**config.mk**
```make
export PLATFORM = ihp-sg13g2
export DESIGN_NAME = poly_scan_gen
export DESIGN_NICKNAME = d
export VERILOG_FILES = /design/src/rtl/poly_pkg.sv /design/src/rtl/bbox_accum.sv /design/src/rtl/poly_scan_gen.sv
export SDC_FILE = /design/constraint.sdc
export NUM_CORES = 1
export LEC_CHECK = 0
export ABC_AREA = 1
export CAP_MARGIN = 20
export CORE_UTILIZATION = 45
export CTS_BUF_LIST = sg13g2_buf_8
export DETAILED_ROUTE_END_ITERATION = 8
export DONT_BUFFER_PORTS = 1
export GPL_ROUTABILITY_DRIVEN = 0
export PLACE_DENSITY_LB_ADDON = 0.25
export SYNTH_ARGS = -nofsm -noshare
export SYNTH_HDL_FRONTEND = slang
export SYNTH_SLANG_ARGS = --single-unit
```
**constraint.sdc**
```tcl
create_clock -name clk_in -period 2.34 [get_ports clk_in]
set_clock_uncertainty 0.15 [all_clocks]
set_input_delay 0.702 -clock clk_in [delete_from_list [all_inputs] [get_ports clk_in]]
set_output_delay 0.702 -clock clk_in [all_outputs]
set_load 0.005 [all_outputs]
```
**src/rtl/poly_pkg.sv**
```systemverilog
// Shared types and helpers for the polygon bounding-box scan generator.
package poly_pkg;

  typedef enum logic [2:0] {
    ST_IDLE,
    ST_MINMAX,
    ST_CLIP,
    ST_SCAN,
    ST_DONE
  } state_e;

  typedef logic signed [31:0] coord_t;

  localparam coord_t COORD_LO = 32'sd0;

  // Saturate a signed coordinate into [COORD_LO, hi].
  function automatic coord_t clamp_coord(input coord_t v, input coord_t hi);
    if (v < COORD_LO) return COORD_LO;
    if (v > hi)       return hi;
    return v;
  endfunction

endpackage

```
**src/rtl/bbox_accum.sv**
```systemverilog
// Signed min/max fold of a stream of (x,y) points; clear loads the first point.
module bbox_accum
  import poly_pkg::*;
(
  input  logic   clk_in,
  input  logic   rst_n_in,
  input  logic   clear_in,
  input  logic   en_in,
  input  coord_t x_in,
  input  coord_t y_in,
  output coord_t xmin_out,
  output coord_t xmax_out,
  output coord_t ymin_out,
  output coord_t ymax_out
);

  coord_t xmin_q, xmax_q, ymin_q, ymax_q;
  coord_t xmin_d, xmax_d, ymin_d, ymax_d;

  always_comb begin
    // NOTE: every combinational output gets a default first so no path leaves it unassigned (no latch).
    xmin_d = xmin_q;
    xmax_d = xmax_q;
    ymin_d = ymin_q;
    ymax_d = ymax_q;
    if (en_in) begin
      if (clear_in) begin
        xmin_d = x_in;
        xmax_d = x_in;
        ymin_d = y_in;
        ymax_d = y_in;
      end else begin
        if (x_in < xmin_q) xmin_d = x_in;
        if (x_in > xmax_q) xmax_d = x_in;
        if (y_in < ymin_q) ymin_d = y_in;
        if (y_in > ymax_q) ymax_d = y_in;
      end
    end
  end

  // NOTE: state flops use non-blocking assignments so every flop samples pre-edge values.
  always_ff @(posedge clk_in or negedge rst_n_in) begin
    if (!rst_n_in) begin
      xmin_q <= '0;
      xmax_q <= '0;
      ymin_q <= '0;
      ymax_q <= '0;
    end else begin
      xmin_q <= xmin_d;
      xmax_q <= xmax_d;
      ymin_q <= ymin_d;
      ymax_q <= ymax_d;
    end
  end

  assign xmin_out = xmin_q;
  assign xmax_out = xmax_q;
  assign ymin_out = ymin_q;
  assign ymax_out = ymax_q;

endmodule

```
**src/rtl/poly_scan_gen.sv**
```systemverilog
// Raster-scans the screen-clipped bounding box of a polygon with a valid/ready stream.
// Optional pixel counter output enabled by defining POLY_SCAN_STATS_EN.
module poly_scan_gen
  import poly_pkg::*;
#(
  parameter int PIXEL_WIDTH      = 1280,
  parameter int PIXEL_HEIGHT     = 720,
  parameter int MAX_NUM_VERTICES = 4,
  localparam int HW    = $clog2(PIXEL_WIDTH),
  localparam int VW    = $clog2(PIXEL_HEIGHT),
  localparam int IDX_W = (MAX_NUM_VERTICES > 1) ? $clog2(MAX_NUM_VERTICES) : 1
) (
  input  logic          clk_in,
  input  logic          rst_n_in,
  input  logic          start_in,
  input  coord_t        xs_in [MAX_NUM_VERTICES],
  input  coord_t        ys_in [MAX_NUM_VERTICES],
  output logic [HW-1:0] hcount_out,
  output logic [VW-1:0] vcount_out,
  output logic          valid_out,
  input  logic          ready_in,
  output logic          last_out,
  output logic          busy_out,
  output logic          done_out,
  output logic          empty_out
`ifdef POLY_SCAN_STATS_EN
  ,
  output logic [31:0]   pixel_count_out
`endif
);

  localparam coord_t X_HI = coord_t'(PIXEL_WIDTH - 1);
  localparam coord_t Y_HI = coord_t'(PIXEL_HEIGHT - 1);
  localparam logic [IDX_W-1:0] IDX_LAST = IDX_W'(MAX_NUM_VERTICES - 1);

  state_e           state_q, state_d;
  logic [IDX_W-1:0] idx_q, idx_d;
  logic [HW-1:0]    hcount_q, hcount_d, x_lo_q, x_lo_d, x_hi_q, x_hi_d;
  logic [VW-1:0]    vcount_q, vcount_d, y_lo_q, y_lo_d, y_hi_q, y_hi_d;
  logic             valid_q, valid_d, last_q, last_d;
  logic             busy_q, busy_d, done_q, done_d, empty_q, empty_d;
  logic             accept, fire;

  coord_t xs_q [MAX_NUM_VERTICES];
  coord_t ys_q [MAX_NUM_VERTICES];
  coord_t xmin, xmax, ymin, ymax;
  coord_t xmin_c, xmax_c, ymin_c, ymax_c;
  logic   box_empty;

  assign accept = (state_q == ST_IDLE) && start_in;
  assign fire   = valid_q && ready_in;

  // NOTE: vertex storage is a plain register file with no reset; it is always written before use.
  always_ff @(posedge clk_in) begin
    if (accept) begin
      xs_q <= xs_in;
      ys_q <= ys_in;
    end
  end

  bbox_accum u_bbox (
    .clk_in   (clk_in),
    .rst_n_in (rst_n_in),
    .clear_in (idx_q == '0),
    .en_in    (state_q == ST_MINMAX),
    .x_in     (xs_q[idx_q]),
    .y_in     (ys_q[idx_q]),
    .xmin_out (xmin),
    .xmax_out (xmax),
    .ymin_out (ymin),
    .ymax_out (ymax)
  );

  always_comb begin
    xmin_c    = clamp_coord(xmin, X_HI);
    xmax_c    = clamp_coord(xmax, X_HI);
    ymin_c    = clamp_coord(ymin, Y_HI);
    ymax_c    = clamp_coord(ymax, Y_HI);
    box_empty = (xmax < COORD_LO) || (ymax < COORD_LO) || (xmin > X_HI) || (ymin > Y_HI);

    state_d  = state_q;
    idx_d    = idx_q;
    hcount_d = hcount_q;
    vcount_d = vcount_q;
    x_lo_d   = x_lo_q;
    x_hi_d   = x_hi_q;
    y_lo_d   = y_lo_q;
    y_hi_d   = y_hi_q;
    valid_d  = valid_q;
    last_d   = last_q;
    busy_d   = busy_q;
    done_d   = 1'b0;
    empty_d  = 1'b0;

    unique case (state_q)
      ST_IDLE: begin
        if (start_in) begin
          idx_d   = '0;
          busy_d  = 1'b1;
          state_d = ST_MINMAX;
        end
      end
      ST_MINMAX: begin
        idx_d = idx_q + IDX_W'(1);
        if (idx_q == IDX_LAST) state_d = ST_CLIP;
      end
      ST_CLIP: begin
        if (box_empty) begin
          done_d  = 1'b1;
          empty_d = 1'b1;
          state_d = ST_DONE;
        end else begin
          x_lo_d   = xmin_c[HW-1:0];
          x_hi_d   = xmax_c[HW-1:0];
          y_lo_d   = ymin_c[VW-1:0];
          y_hi_d   = ymax_c[VW-1:0];
          hcount_d = xmin_c[HW-1:0];
          vcount_d = ymin_c[VW-1:0];
          valid_d  = 1'b1;
          last_d   = (xmin_c == xmax_c) && (ymin_c == ymax_c);
          state_d  = ST_SCAN;
        end
      end
      ST_SCAN: begin
        if (fire) begin
          if (last_q) begin
            valid_d = 1'b0;
            last_d  = 1'b0;
            done_d  = 1'b1;
            state_d = ST_DONE;
          end else begin
            if (hcount_q == x_hi_q) begin
              hcount_d = x_lo_q;
              vcount_d = vcount_q + VW'(1);
            end else begin
              hcount_d = hcount_q + HW'(1);
            end
            last_d = (hcount_d == x_hi_q) && (vcount_d == y_hi_q);
          end
        end
      end
      ST_DONE: begin
        busy_d  = 1'b0;
        state_d = ST_IDLE;
      end
      default: state_d = ST_IDLE;
    endcase
  end

  always_ff @(posedge clk_in or negedge rst_n_in) begin
    if (!rst_n_in) begin
      state_q  <= ST_IDLE;
      idx_q    <= '0;
      hcount_q <= '0;
      vcount_q <= '0;
      x_lo_q   <= '0;
      x_hi_q   <= '0;
      y_lo_q   <= '0;
      y_hi_q   <= '0;
      valid_q  <= 1'b0;
      last_q   <= 1'b0;
      busy_q   <= 1'b0;
      done_q   <= 1'b0;
      empty_q  <= 1'b0;
    end else begin
      state_q  <= state_d;
      idx_q    <= idx_d;
      hcount_q <= hcount_d;
      vcount_q <= vcount_d;
      x_lo_q   <= x_lo_d;
      x_hi_q   <= x_hi_d;
      y_lo_q   <= y_lo_d;
      y_hi_q   <= y_hi_d;
      valid_q  <= valid_d;
      last_q   <= last_d;
      busy_q   <= busy_d;
      done_q   <= done_d;
      empty_q  <= empty_d;
    end
  end

`ifdef POLY_SCAN_STATS_EN
  logic [31:0] pixel_count_q, pixel_count_d;

  always_comb begin
    pixel_count_d = pixel_count_q;
    if (accept)                           pixel_count_d = '0;
    else if (fire && state_q == ST_SCAN)  pixel_count_d = pixel_count_q + 32'd1;
  end

  always_ff @(posedge clk_in or negedge rst_n_in) begin
    if (!rst_n_in) pixel_count_q <= '0;
    else           pixel_count_q <= pixel_count_d;
  end

  assign pixel_count_out = pixel_count_q;
`endif

  assign hcount_out = hcount_q;
  assign vcount_out = vcount_q;
  assign valid_out  = valid_q;
  assign last_out   = last_q;
  assign busy_out   = busy_q;
  assign done_out   = done_q;
  assign empty_out  = empty_q;

endmodule

```
==> summary.md, run 1 <==
| Metric | Value |
|---|---|
| Status | `finished, violations left` |
| Violated checks | `negative setup slack` |
| Critical path's top delay family | `simple AND/OR/NAND/NOR gates` |
| Via count normalized by instance count | `around 6` |
| TritonRoute pass-1 iters | `4` |
| Layout area overhead | `17.12%` |
| Die H | `350.5 um` |
| Min Tclk post-route | `about 2600 ps` |
| Post-synthesis sequential area ratio | `between 40% and 50%` |
| Core ar. | `a little under 100000 sq um` |
| Initial antenna violation count | `0` |
| Reg clk slew, reported paths | `~40 ps` |
| Num ports | `~290` |
| # DRC | `0` |
| Num CTS Buffers | `65` |
| Final Slew Violations | `0` |
| Standard-cell rows | `83` |
| Ys Warns | `1` |
| Final hold vios | `0` |
| Final worst slack | `-217.5 ps` |
| HP Class | `reg -> reg` |
| Crit path arrival time | `roughly 2600 ps` |
| GRT Residual Overflow | `0` |
| WS Path Type | `reg -> reg` |
| Total Routing Usage GR | `between 10% and 20%` |
| Worst Path Required | `roughly 2400 ps` |
| Final HPWL DP | `84340 um` |
| First-pass GRT wire length | `between 150000 and 200000 um` |
| Commonest cells after routing, fill and taps aside | `445 x dfrbpq_1, 423 x buf_1, 398 x nand2_1` |
| Longest Clk Path Bufs | `3` |
| Largest net degree at the start of global routing | `~190` |
| Mapped cell area | `around 45000 sq um` |
| Max Cap Viol | `0` |
| # hold bufs at CTS | `0` |
| Fmax | `a little under 400 MHz` |
| CTS tree | `done` |
| Max-fanout violation count | `0` |
| Slowest stage delay, CP | `between 200 and 250 ps` |
| Sink Count | `about 450` |
| Post-Syn Area per Cell | `approximately 16 sq um` |
| Number of DRC markers in iteration 0 | `around 1200` |
| Total Wirelength | `104900 um` |
| DP Area | `a little under 50000 sq um` |
| Yosys reg bits | `447` |
| Ys flop type | `dfrbpq_1` |
| Distinct cells, synth | `37` |
| Commonest non-fill, non-tap cell in the layout | `dfrbpq_1` |
| Proportion of layout cells with a drive suffix above 1 | `15.03%` |
| Worst Tran Pin Value | `428.0 ps` |
| Rel. slew slack | `between 80% and 90%` |
| DR vias | `20602` |
| WL per Instance | `roughly 30 um` |
| CP max-delay cell | `nand3_1` |
| Critical path launch point type | `flip-flop` |
| Design area | `around 52000 sq um` |
| CP most frequent cell | `nand2_2` |
| Diodes inserted | `0` |
| Die X | `350.5 um` |
| Post-Synthesis Cells | `2751` |
| Nets | `about 3800` |
| Post-route ant nets | `0` |
| Crit. End Element | `flip-flop` |
| CP Buf/Inv Count | `7` |
| Setup Viol. Count Final | `128` |
| Worst-Skew Late Latency | `~340 ps` |
| Number of buffers added on ports | `0` |
| RSZ-0062 raised after global routing | `yes` |
| Critical path peak fanout | `8` |
| Util after Layout | `a little over half` |
| Starting Density | `between 40% and 50%` |
| Die ar. | `122800 sq um` |
| Final Cycle Share | `109.3%` |
| Vias in the first global route | `around 21000` |
| Critical path cell sequence | `buf_8 -> inv_8 -> buf_1 -> nand2_2 -> buf_8 -> o21ai_1 -> nor2_2 -> buf_2 -> nor2_1 -> nor3_1 -> o21ai_1 -> nand3_1 -> nor3_2 -> nand2_2 -> nand2_2 -> nand2_2 -> nand2_2 -> buf_4 -> buf_2 -> nand2_2 -> nand2_2` |
| Root buffer cell | `buf_8` |
| H-tree Lvls | `3` |
| N_taps | `0` |
[flip-flops by register name, summed over array words and instances (netlist names)]
name and cells:
hcount_out 11, y_hi_q 10, busy_out 1, idx_q 2, u_bbox.ymax_out 32, last_out 1
empty_out 1, u_bbox.ymin_out 32, valid_out 1, u_bbox.xmin_out 32, xs_q 128, x_lo_q 11
done_out 1, state_q 3, x_hi_q 11, u_bbox.xmax_out 32, ys_q 128, vcount_out 10
[routing by layer]
| layer | GRT usage [%] | vias to the layer above | routed length [um] |
|---|---|---|---|
| Metal1 | - | 10663 | - |
| Metal5 | 0 | - | 0 |
| Metal2 | 25.41 | 9450 | 52110 |
| Metal4 | 0.2985 | 0 | 3445 |
| Metal3 | 18.54 | 489 | 49360 |
[final cells by class]
cell class / instances / area (sq um)
multi-input cells: 1817 / 18760
flip-flops and latches: 447 / 21900
clock inverters: 1 / 5.443
inverters: 306 / 1774
clock buffers: 65 / 1533
repair buffers: 600 / 6619
tie cells: 256 / 1858
fillers: 5580 / 46340
[stage by stage]
stage	std cells	setup slack, ps	TNS (ps)	hold WS (ps)
floorplan	3006	72.69	0	114.6
global placement	3324	-413.5	-35440	124.6
detailed placement	3324	-471.9	-43160	127.3
CTS	3468	-192.3	-16230	137.9
global route	3492	-425.9	-45780	152.6
finish	3492	-217.5	-20590	137.0
[timing repair]
item                                    in CTS  in global routing
pin swaps                                   82                 44
gates resized for setup                    173                 58
endpoints found under the setup margin     129                165
setup buffers                               83                 29
[Yosys cell counts (all sizes together) (8+ instances only)]
| cell | n | share of area, % |
|---|---|---|
| inv | 306 | 3.9 |
| nand4 | 23 | 0.56 |
| a21oi | 129 | 2.6 |
| and2 | 8 | 0.16 |
| xor2 | 8 | 0.26 |
| nand2b | 27 | 0.55 |
| o21ai | 121 | 2.5 |
| nor2 | 230 | 3.8 |
| nor3 | 48 | 1.1 |
| buf | 180 | 6.3 |
| a221oi | 9 | 0.29 |
| nand2 | 574 | 10 |
| nor2b | 25 | 0.53 |
| nand3 | 190 | 3.8 |
| xnor2 | 26 | 0.84 |
| and3 | 22 | 0.62 |
| mux2 | 227 | 9.2 |
| dfrbpq | 447 | 49 |
| a22oi | 107 | 2.6 |
| nor4 | 28 | 0.78 |
[worst register-to-register path, stage by stage (launching register included)]
cell      delay (ps)
dfrbpq_2         190
buf_8            100
inv_8             30
buf_1            150
nand2_2          170
buf_8            120
o21ai_1          100
nor2_2            70
buf_2            110
nor2_1           120
nor3_1            80
o21ai_1          120
nand3_1          230
nor3_2           140
nand2_2           70
nand2_2           30
nand2_2          100
nand2_2           80
buf_4            110
buf_2             90
nand2_2           50
nand2_2           40
[kinds of logic after synthesis]
family,synth area share [%]
buffers and inverters,10.18
AND/OR/NAND/NOR,22.46
multiplexers,9.199
flip-flops,48.91
AO/OA/AOI/OAI,8.132
other,0.01621
XOR/XNOR,1.102
[final timing paths]
check                                    start             endpoint  slack [ps]  cells past startpoint
max                                   idx_q[0]  u_bbox.ymax_out[11]        -220                     21
max reg2reg                           idx_q[0]  u_bbox.ymax_out[11]        -220                     21
max in group asynchronous             rst_n_in        vcount_out[5]        1410                      0
min                        u_bbox.ymin_out[24]  u_bbox.ymin_out[24]         140                      2
min in group asynchronous             rst_n_in             done_out         400                      0
min reg2reg                u_bbox.ymin_out[24]  u_bbox.ymin_out[24]         140                      2
Power of run 1 is left out: the tool's default activity adds up to more than one toggle a clock period on the data nets, which glitch-free logic cannot reach.
==> run 2, diff against run 1 <==
--- a/config.mk
+++ b/config.mk
@@ -15,4 +15,5 @@
 export PLACE_DENSITY_LB_ADDON = 0.25
 export SYNTH_ARGS = -nofsm -noshare
 export SYNTH_HDL_FRONTEND = slang
+export SYNTH_HIERARCHICAL = 1
 export SYNTH_SLANG_ARGS = --single-unit
==> run 2 against run 1 <==
The flow still finishes with violations (negative setup slack). Die area decreased by 4.0%. Critical path type unchanged. Clock-buffer cell count unchanged. Cell count decreased by 5.7%. Cell area decreased by 2.0%. Non-clock buffer count decreased by 50. Sequential share of layout area increased by 0.86 points. Utilization increased by 1.5 points. First-iteration DRC count decreased by 9.1%. Highest routed layer unchanged. Register-to-register slack improved by 60 ps. Fmax increased by 2.5%. Via count decreased by 4.2%.
==> summary.md, run 2 <==
| Metric | Value |
|---|---|
| Max-fanout violation count | `0 (unchanged)` |
| Ys Warns | `4 (+3)` |
| Fillers | `5116 (-8.3%)` |
| Most frequent cell after synthesis | `dfrbpq_1` |
| First-pass GRT wire length | `146100 um (-6.0%)` |
| Critical path launch point type | `flip-flop` |
| DR vias | `19730 (-4.2%)` |
| N_taps | `0 (unchanged)` |
| HP Class | `reg -> reg` |
| Die H | `343.4 um (-2.0%)` |
| Initial antenna violation count | `0 (unchanged)` |
| WHS Path Cells | `2 (unchanged)` |
| Total Wirelength | `97210 um (-7.3%)` |
| RSZ-0062 raised after global routing | `yes` |
| Num CTS Buffers | `65 (unchanged)` |
| Register-to-Register Setup Slack | `-160 ps (+60 ps)` |
| Die ar. | `117900 sq um (-4.0%)` |
| Hold Path Sink | `x_lo_q[0]` |
| Final HPWL DP | `77280 um (-8.4%)` |
| WL per Instance | `29.53 um (-1.7%)` |
| Proportion of layout cells with a drive suffix above 1 | `14.70% (-0.33 points)` |
| Starting Density | `45.42% (+0.095 points)` |
| CP max-delay cell | `dfrbpq_2` |
| Multiplexer share of the synthesized area | `10.94% (+1.7 points)` |
| Reg clk slew, reported paths | `30 ps (about the same)` |
| Fmax | `400.7 MHz (+2.5%)` |
| Number of DRC markers in iteration 0 | `1118 (-9.1%)` |
| Post-synthesis sequential area ratio | `51.18% (+2.3 points)` |
| Number of buffers added on ports | `0 (unchanged)` |
| Critical path peak fanout | `8 (unchanged)` |
| Commonest cells post-synth | `447 x dfrbpq_1, 438 x nand2_1, 258 x mux2_1, 231 x inv_1, 184 x a22oi_1` |
| Largest net degree at the start of global routing | `192 (unchanged)` |
| WS Path Type | `reg -> reg` |
| Compound-Gate Fraction of Synth Area | `9.733% (+1.6 points)` |
| Top Registers | `xs_q (128), ys_q (128)` |
| Crit. End Element | `flip-flop` |
| Diodes inserted | `0 (unchanged)` |
| Commonest non-fill, non-tap cell in the layout | `dfrbpq_1` |
| Layout area overhead | `20.15%` |
| Simple-Gate Fraction of Synth Area | `20.09% (-2.4 points)` |
| Area share of the largest cell type after synthesis | `51.18% (+2.3 points)` |
| Mapped cell area | `42790 sq um (-4.4%)` |
| Ys flop type | `dfrbpq_1` |
| Min Tclk post-route | `2496 ps (-61.68 ps)` |
| Crit path arrival time | `2560 ps (-70 ps)` |
| Setup Viol. Count Final | `126 (-1.6%)` |
| Synth top area cells | `dfrbpq_1 51%, mux2_1 11%, nand2_1 7.4%` |
| Distinct cells, synth | `35 (-5.4%)` |
| Post-Synthesis Cells | `2569 (-6.6%)` |
| H-tree Lvls | `3 (unchanged)` |
| # DRC | `0 (unchanged)` |
| CP Buf/Inv Count | `9 (+2)` |
| Nets | `3553 (-5.3%)` |
| Largest family of logic cells by synthesized area | `simple AND/OR/NAND/NOR gates` |
| CTS tree | `done` |
| Die X | `343.4 um (-2.0%)` |
| Final Slew Violations | `0 (unchanged)` |
| Slowest stage delay, CP | `210 ps (-20 ps)` |
| Post-route ant nets | `0 (unchanged)` |
| Worst-Skew Late Latency | `340 ps (about the same)` |
| Commonest cells after routing, fill and taps aside | `439 x dfrbpq_1, 404 x buf_1, 325 x nand2_1` |
| Via count normalized by instance count | `5.993 (+1.6%)` |
| Total Routing Usage GR | `10.55% (-0.36 points)` |
| Worst Path Required | `2410 ps (about the same)` |
| Core ar. | `94210 sq um (-4.6%)` |
| Yosys reg bits | `447 (unchanged)` |
| Worst Tran Pin Value | `389.9 ps (-38.05 ps)` |
| Worst hold slack | `137.1 ps (+0.1540 ps)` |
| Standard-cell rows | `81 (-2.4%)` |
| Critical path's top delay family | `simple AND/OR/NAND/NOR gates` |
| Final Cycle Share | `106.7% (-2.6 points)` |
| Worst reg2reg path depth | `24 (+14%)` |
| Num ports | `286 (unchanged)` |
| Rel. slew slack | `84.45% (+1.5 points)` |
| Vias in the first global route | `20371 (-3.9%)` |
| XOR/XNOR Fraction of Synth Area | `1.595% (+0.49 points)` |
| Final worst slack | `-155.8 ps (+61.68 ps)` |
| Sink Count | `447 (unchanged)` |
| TritonRoute pass-1 iters | `5 (+1)` |
| Status | `finished, violations left` |
| Post-Syn Area per Cell | `16.66 sq um (+2.3%)` |
| Root buffer cell | `buf_8` |
| GRT Residual Overflow | `0 (unchanged)` |
| Critical path cell sequence | `nor2_2 -> buf_8 -> buf_16 -> buf_16 -> buf_8 -> a22oi_1 -> nand2_2 -> buf_2 -> inv_2 -> nor2_2 -> nor3_2 -> nand2_2 -> a21o_1 -> a21o_1 -> a21oi_2 -> nand3b_1 -> a21oi_1 -> nand2_1 -> nand2b_2 -> buf_2 -> buf_8 -> buf_16 -> nand3_1 -> nand2_2` |
| R2R Path Start | `idx_q[1]` |
| Max Cap Viol | `0 (unchanged)` |
| Final hold vios | `0 (unchanged)` |
| Yosys top cell by area | `dfrbpq_1` |
| # hold bufs at CTS | `0 (unchanged)` |
| Longest Clk Path Bufs | `3 (unchanged)` |
| Reg-to-reg endpoint | `u_bbox/xmin_out[9]` |
| Worst hold start | `x_lo_q[0]` |
| Violated checks | `negative setup slack` |
-- run 2: cell type report --
| class | count | area (sq um) | share of cell area, % |
|---|---|---|---|
| Clock inverter | 1 | 5.443 | 0.01059 |
| Sequential cell | 447 | 21910 | 42.62 |
| Tie cell | 256 | 1858 | 3.614 |
| Clock buffer | 65 | 1533 | 2.982 |
| Multi-Input combinational cell | 1736 | 18700 | 36.36 |
| Timing Repair Buffer | 550 | 6095 | 11.85 |
| Inverter | 237 | 1315 | 2.558 |
-- run 2: how the worst max path moves through the flow --
stage               startpoint                   to  cells after the start
floorplan             idx_q[0]   u_bbox/ymax_out[7]                     26
global placement      idx_q[1]  u_bbox/xmin_out[15]                     21
detailed placement    idx_q[1]  u_bbox/xmin_out[20]                     21
CTS                   idx_q[0]  u_bbox/xmin_out[22]                     22
global route          idx_q[1]   u_bbox/xmin_out[9]                     24
finish                idx_q[1]   u_bbox/xmin_out[9]                     24
-- run 2: kinds of logic (layout without fill, tap and decap cells) --
| family | after synthesis | count (layout) |
|---|---|---|
| compound gates | 416 | 416 |
| xor+xnor | 47 | 47 |
| buf+inv | 385 | 853 |
| flops | 447 | 447 |
| mux | 258 | 258 |
| other cells | 1 | 256 |
| simple gates | 1015 | 1015 |
-- run 2: repair_timing --
item                                    CTS  global route
endpoints found under the setup margin  128           172
setup buffers                            43            27
pin swaps                                44            23
resized for setup                       173            86
-- run 2: worst register-to-register path, stage delays in order, from the launching register on --
cell and delay, ps:
dfrbpq_2 210, nor2_2 110, buf_8 110, buf_16 80, buf_16 70, buf_8 70
a22oi_1 80, nand2_2 60, buf_2 100, inv_2 40, nor2_2 90, nor3_2 60
nand2_2 40, a21o_1 110, a21o_1 110, a21oi_2 50, nand3b_1 180, a21oi_1 120
nand2_1 80, nand2b_2 70, buf_2 90, buf_8 80, buf_16 70, nand3_1 110
nand2_2 50
-- run 2: stage by stage --
| step | instances | setup WS, ps | utilization [%] | instance area (sq um) | TNS [ps] |
|---|---|---|---|---|---|
| 2_1_floorplan | 2824 | 20.67 | - | 44640 | 0 |
| 3_3_place_gp | 3156 | -318.8 | 50.46 | 47540 | -29140 |
| 3_5_place_dp | 3156 | -395.8 | 50.46 | 47540 | -35960 |
| 4_1_cts | 3265 | -100.3 | 53.83 | 50710 | -8180 |
| 5_1_grt | 3292 | -336.6 | 54.58 | 51410 | -39040 |
| 6_report | 3292 | -155.8 | 54.58 | 51410 | -12830 |
-- run 2: routing by layer --
metal / GRT usage (%) / wire length [um] / vias to the layer above
Metal5: 0 / 0 / -
Metal4: 0.06086 / 2663 / 0
Metal3: 17.78 / 45010 / 434
Metal2: 24.98 / 49540 / 9051
Metal1: - / - / 10245
Power of run 2 is left out for the same reason.
==> run 3, diff against run 2 <==
--- a/config.mk
+++ b/config.mk
@@ -7,7 +7,9 @@
 export LEC_CHECK = 0
 export ABC_AREA = 1
 export CAP_MARGIN = 20
-export CORE_UTILIZATION = 45
+export CELL_PAD_IN_SITES_DETAIL_PLACEMENT = 1
+export CELL_PAD_IN_SITES_GLOBAL_PLACEMENT = 1
+export CORE_UTILIZATION = 25
 export CTS_BUF_LIST = sg13g2_buf_8
 export DETAILED_ROUTE_END_ITERATION = 8
 export DONT_BUFFER_PORTS = 1
==> run 3 against run 2 <==
The flow finishes with violations (max-fanout violations, negative setup slack). Utilization fell by 23 points. Register-to-register slack barely moved. Clock-buffer cell count rose by 17. Via count barely moved. Wire length rose by 20%. Sequential share of layout area fell by 1.3 points. Die area rose by 71%. Fmax fell by 0.19%. Non-clock buffer count rose by 61. Highest routed layer unchanged.
==> summary.md, run 3 (same netlist as run 2, synthesis figures left out) <==
| Metric | Value |
|---|---|
| Status | `finished, violations left` |
| Violated checks | `max-fanout violations, negative setup slack` |
| Num CTS Buffers | `75 (+15%)` |
| Min Tclk post-route | `2501 ps (+4.804 ps)` |
| Worst Path Required | `2440 ps (+30 ps)` |
| CTS tree | `done` |
| Commonest non-fill, non-tap cell in the layout | `buf_1` |
| Number of DRC markers in iteration 0 | `763 (-32%)` |
| Die X | `448.7 um (+31%)` |
| Commonest cells after routing, fill and taps aside | `443 x buf_1, 437 x dfrbpq_1, 305 x nand2_1` |
| Longest Clk Path Bufs | `3 (unchanged)` |
| Standard-cell rows | `109 (+35%)` |
| Crit path arrival time | `2600 ps (+40 ps)` |
| Vias in the first global route | `21707 (+6.6%)` |
| Critical path cell sequence | `nor2b_2 -> buf_4 -> buf_16 -> buf_8 -> a22oi_1 -> nand2_1 -> inv_1 -> nor2_1 -> nor4_2 -> nand2_1 -> and3_2 -> o21ai_1 -> a21oi_1 -> nand2_1 -> nand2_2 -> nand2_2 -> nand2_2 -> buf_8 -> buf_16 -> nand2_2 -> nand2_2` |
| CP max-delay cell | `nor4_2` |
| H-tree Lvls | `4 (+1)` |
| Critical path peak fanout | `8 (unchanged)` |
| Hold Path Sink | `x_lo_q[0]` |
| Total Wirelength | `116200 um (+20%)` |
| WHS Path Cells | `2 (unchanged)` |
| Setup Viol. Count Final | `128 (+1.6%)` |
| CP Buf/Inv Count | `6 (-3)` |
| Initial antenna violation count | `0 (unchanged)` |
| Total Routing Usage GR | `7.395% (-3.2 points)` |
| R2R Path Start | `idx_q[0]` |
| Sink Count | `447 (unchanged)` |
| Critical path launch point type | `flip-flop` |
| Top Registers | `xs_q (128), ys_q (128)` |
| Die ar. | `201400 sq um (+71%)` |
| Final Slew Violations | `0 (unchanged)` |
| Worst-Skew Late Latency | `380 ps (+40 ps)` |
| Nets | `3624 (+2.0%)` |
| Rel. slew slack | `85.57% (+1.1 points)` |
| Post-route ant nets | `0 (unchanged)` |
| Diodes inserted | `0 (unchanged)` |
| Reg clk slew, reported paths | `30 ps (about the same)` |
| N_taps | `0 (unchanged)` |
| RSZ-0062 raised after global routing | `yes` |
| Largest net degree at the start of global routing | `192 (unchanged)` |
| Fillers | `12171 (+140%)` |
| First-pass GRT wire length | `170100 um (+16%)` |
| Proportion of layout cells with a drive suffix above 1 | `17.20% (+2.5 points)` |
| CP most frequent cell | `nand2_2` |
| Final HPWL DP | `93110 um (+20%)` |
| Slowest stage delay, CP | `240 ps (+30 ps)` |
| Final Cycle Share | `106.9% (+0.21 points)` |
| Starting Density | `25.13% (-20 points)` |
| Root buffer cell | `buf_8` |
| WL per Instance | `34.42 um (+17%)` |
| Final worst slack | `-160.6 ps (-4.804 ps)` |
| # DRC | `0 (unchanged)` |
| Fmax | `399.9 MHz (-0.19%)` |
| Max Cap Viol | `0 (unchanged)` |
| Reg-to-reg endpoint | `u_bbox/xmax_out[19]` |
| Worst hold start | `x_lo_q[0]` |
| Worst Tran Pin Value | `361.8 ps (-28.13 ps)` |
| TritonRoute pass-1 iters | `4 (-1)` |
| Die H | `448.7 um (+31%)` |
| HP Class | `reg -> reg` |
| Core ar. | `170300 sq um (+81%)` |
| Max-fanout violation count | `1 (+1)` |
| Pre-CTS WS | `-461.0 ps (-65.18 ps)` |
| Num ports | `286 (unchanged)` |
| Number of buffers added on ports | `0 (unchanged)` |
| Register-to-Register Setup Slack | `-160 ps (about the same)` |
| Design area | `53100 sq um (+3.3%)` |
| Crit. End Element | `flip-flop` |
| Critical path startpoint | `idx_q[0]` |
| WS Path Type | `reg -> reg` |
| Layout area overhead | `24.09%` |
| Critical path's top delay family | `simple AND/OR/NAND/NOR gates` |
| Worst reg2reg path depth | `21 (-13%)` |
| GRT Residual Overflow | `0 (unchanged)` |
| Via count normalized by instance count | `5.845 (-2.5%)` |
| Final hold vios | `0 (unchanged)` |
| DR vias | `19737 (+0.035%)` |
| DP Area | `48270 sq um (+1.5%)` |
-- run 3: cell types whose count changed in the layout (fill, tap and decap cells not counted), moves of 12 or more --
cell / delta
buf_1: +39
nand2_1: -20
nand2_2: +20
buf_8: +18
buf_16: +14
nor2_1: -12
nor2_2: +12
-- run 3: timing repair --
action                                  in CTS  in global routing
hold buffers                                 0                  0
endpoints found under the setup margin     146                169
setup buffers                               62                 36
gates resized for setup                    252                 82
pin swaps                                   75                 48
-- run 3: area by class of cell --
| type | instances | area, sq um | area share (%) |
|---|---|---|---|
| Sequential cell | 447 | 21920 | 41.27 |
| Inverter | 237 | 1326 | 2.498 |
| Tie cell | 256 | 1858 | 3.499 |
| Multi-Input combinational cell | 1736 | 18900 | 35.59 |
| Timing Repair Buffer | 611 | 7116 | 13.40 |
| Clock inverter | 8 | 52.62 | 0.09909 |
| Clock buffer | 82 | 1934 | 3.642 |
-- run 3: stage by stage --
| stage | hold WS (ps) | instances | utilization, % | setup TNS (ps) |
|---|---|---|---|---|
| 2_1_floorplan | 115.7 | 2824 | - | 0 |
| 3_3_place_gp | 128.6 | 3197 | 28.35 | -31050 |
| 3_5_place_dp | 130.2 | 3197 | 28.35 | -38720 |
| 4_1_cts | 141.3 | 3341 | 30.76 | -19240 |
| 5_1_grt | 155.5 | 3377 | 31.18 | -46730 |
| 6_report | 139.4 | 3377 | 31.18 | -16170 |
-- run 3: worst reg2reg max path, stage delays in order, from the launching register on --
cell	delay (ps)
dfrbpq_2	210
nor2b_2	110
buf_4	110
buf_16	90
buf_8	80
a22oi_1	100
nand2_1	170
inv_1	80
nor2_1	70
nor4_2	240
nand2_1	100
and3_2	120
o21ai_1	100
a21oi_1	90
nand2_1	60
nand2_2	50
nand2_2	60
nand2_2	100
buf_8	120
buf_16	90
nand2_2	30
nand2_2	50
-- run 3: how the worst max path moves through the flow --
stage	to	slack, ps	depth (start not counted)
after floorplan	u_bbox/ymax_out[7]	20	26
after global placement	u_bbox/ymin_out[10]	-420	26
after detailed placement	u_bbox/ymin_out[28]	-460	26
after CTS	u_bbox/ymax_out[4]	-190	25
after global routing	u_bbox/xmax_out[24]	-400	22
final	u_bbox/xmax_out[19]	-160	21
-- run 3: layer usage --
metal	up-vias	wire [um]	track usage, %
Metal1	10402	-	-
Metal2	9182	58100	16.46
Metal3	153	57140	13.29
Metal4	0	988	0.05565
Metal5	-	0	0
Power of run 3 is left out for the same reason.
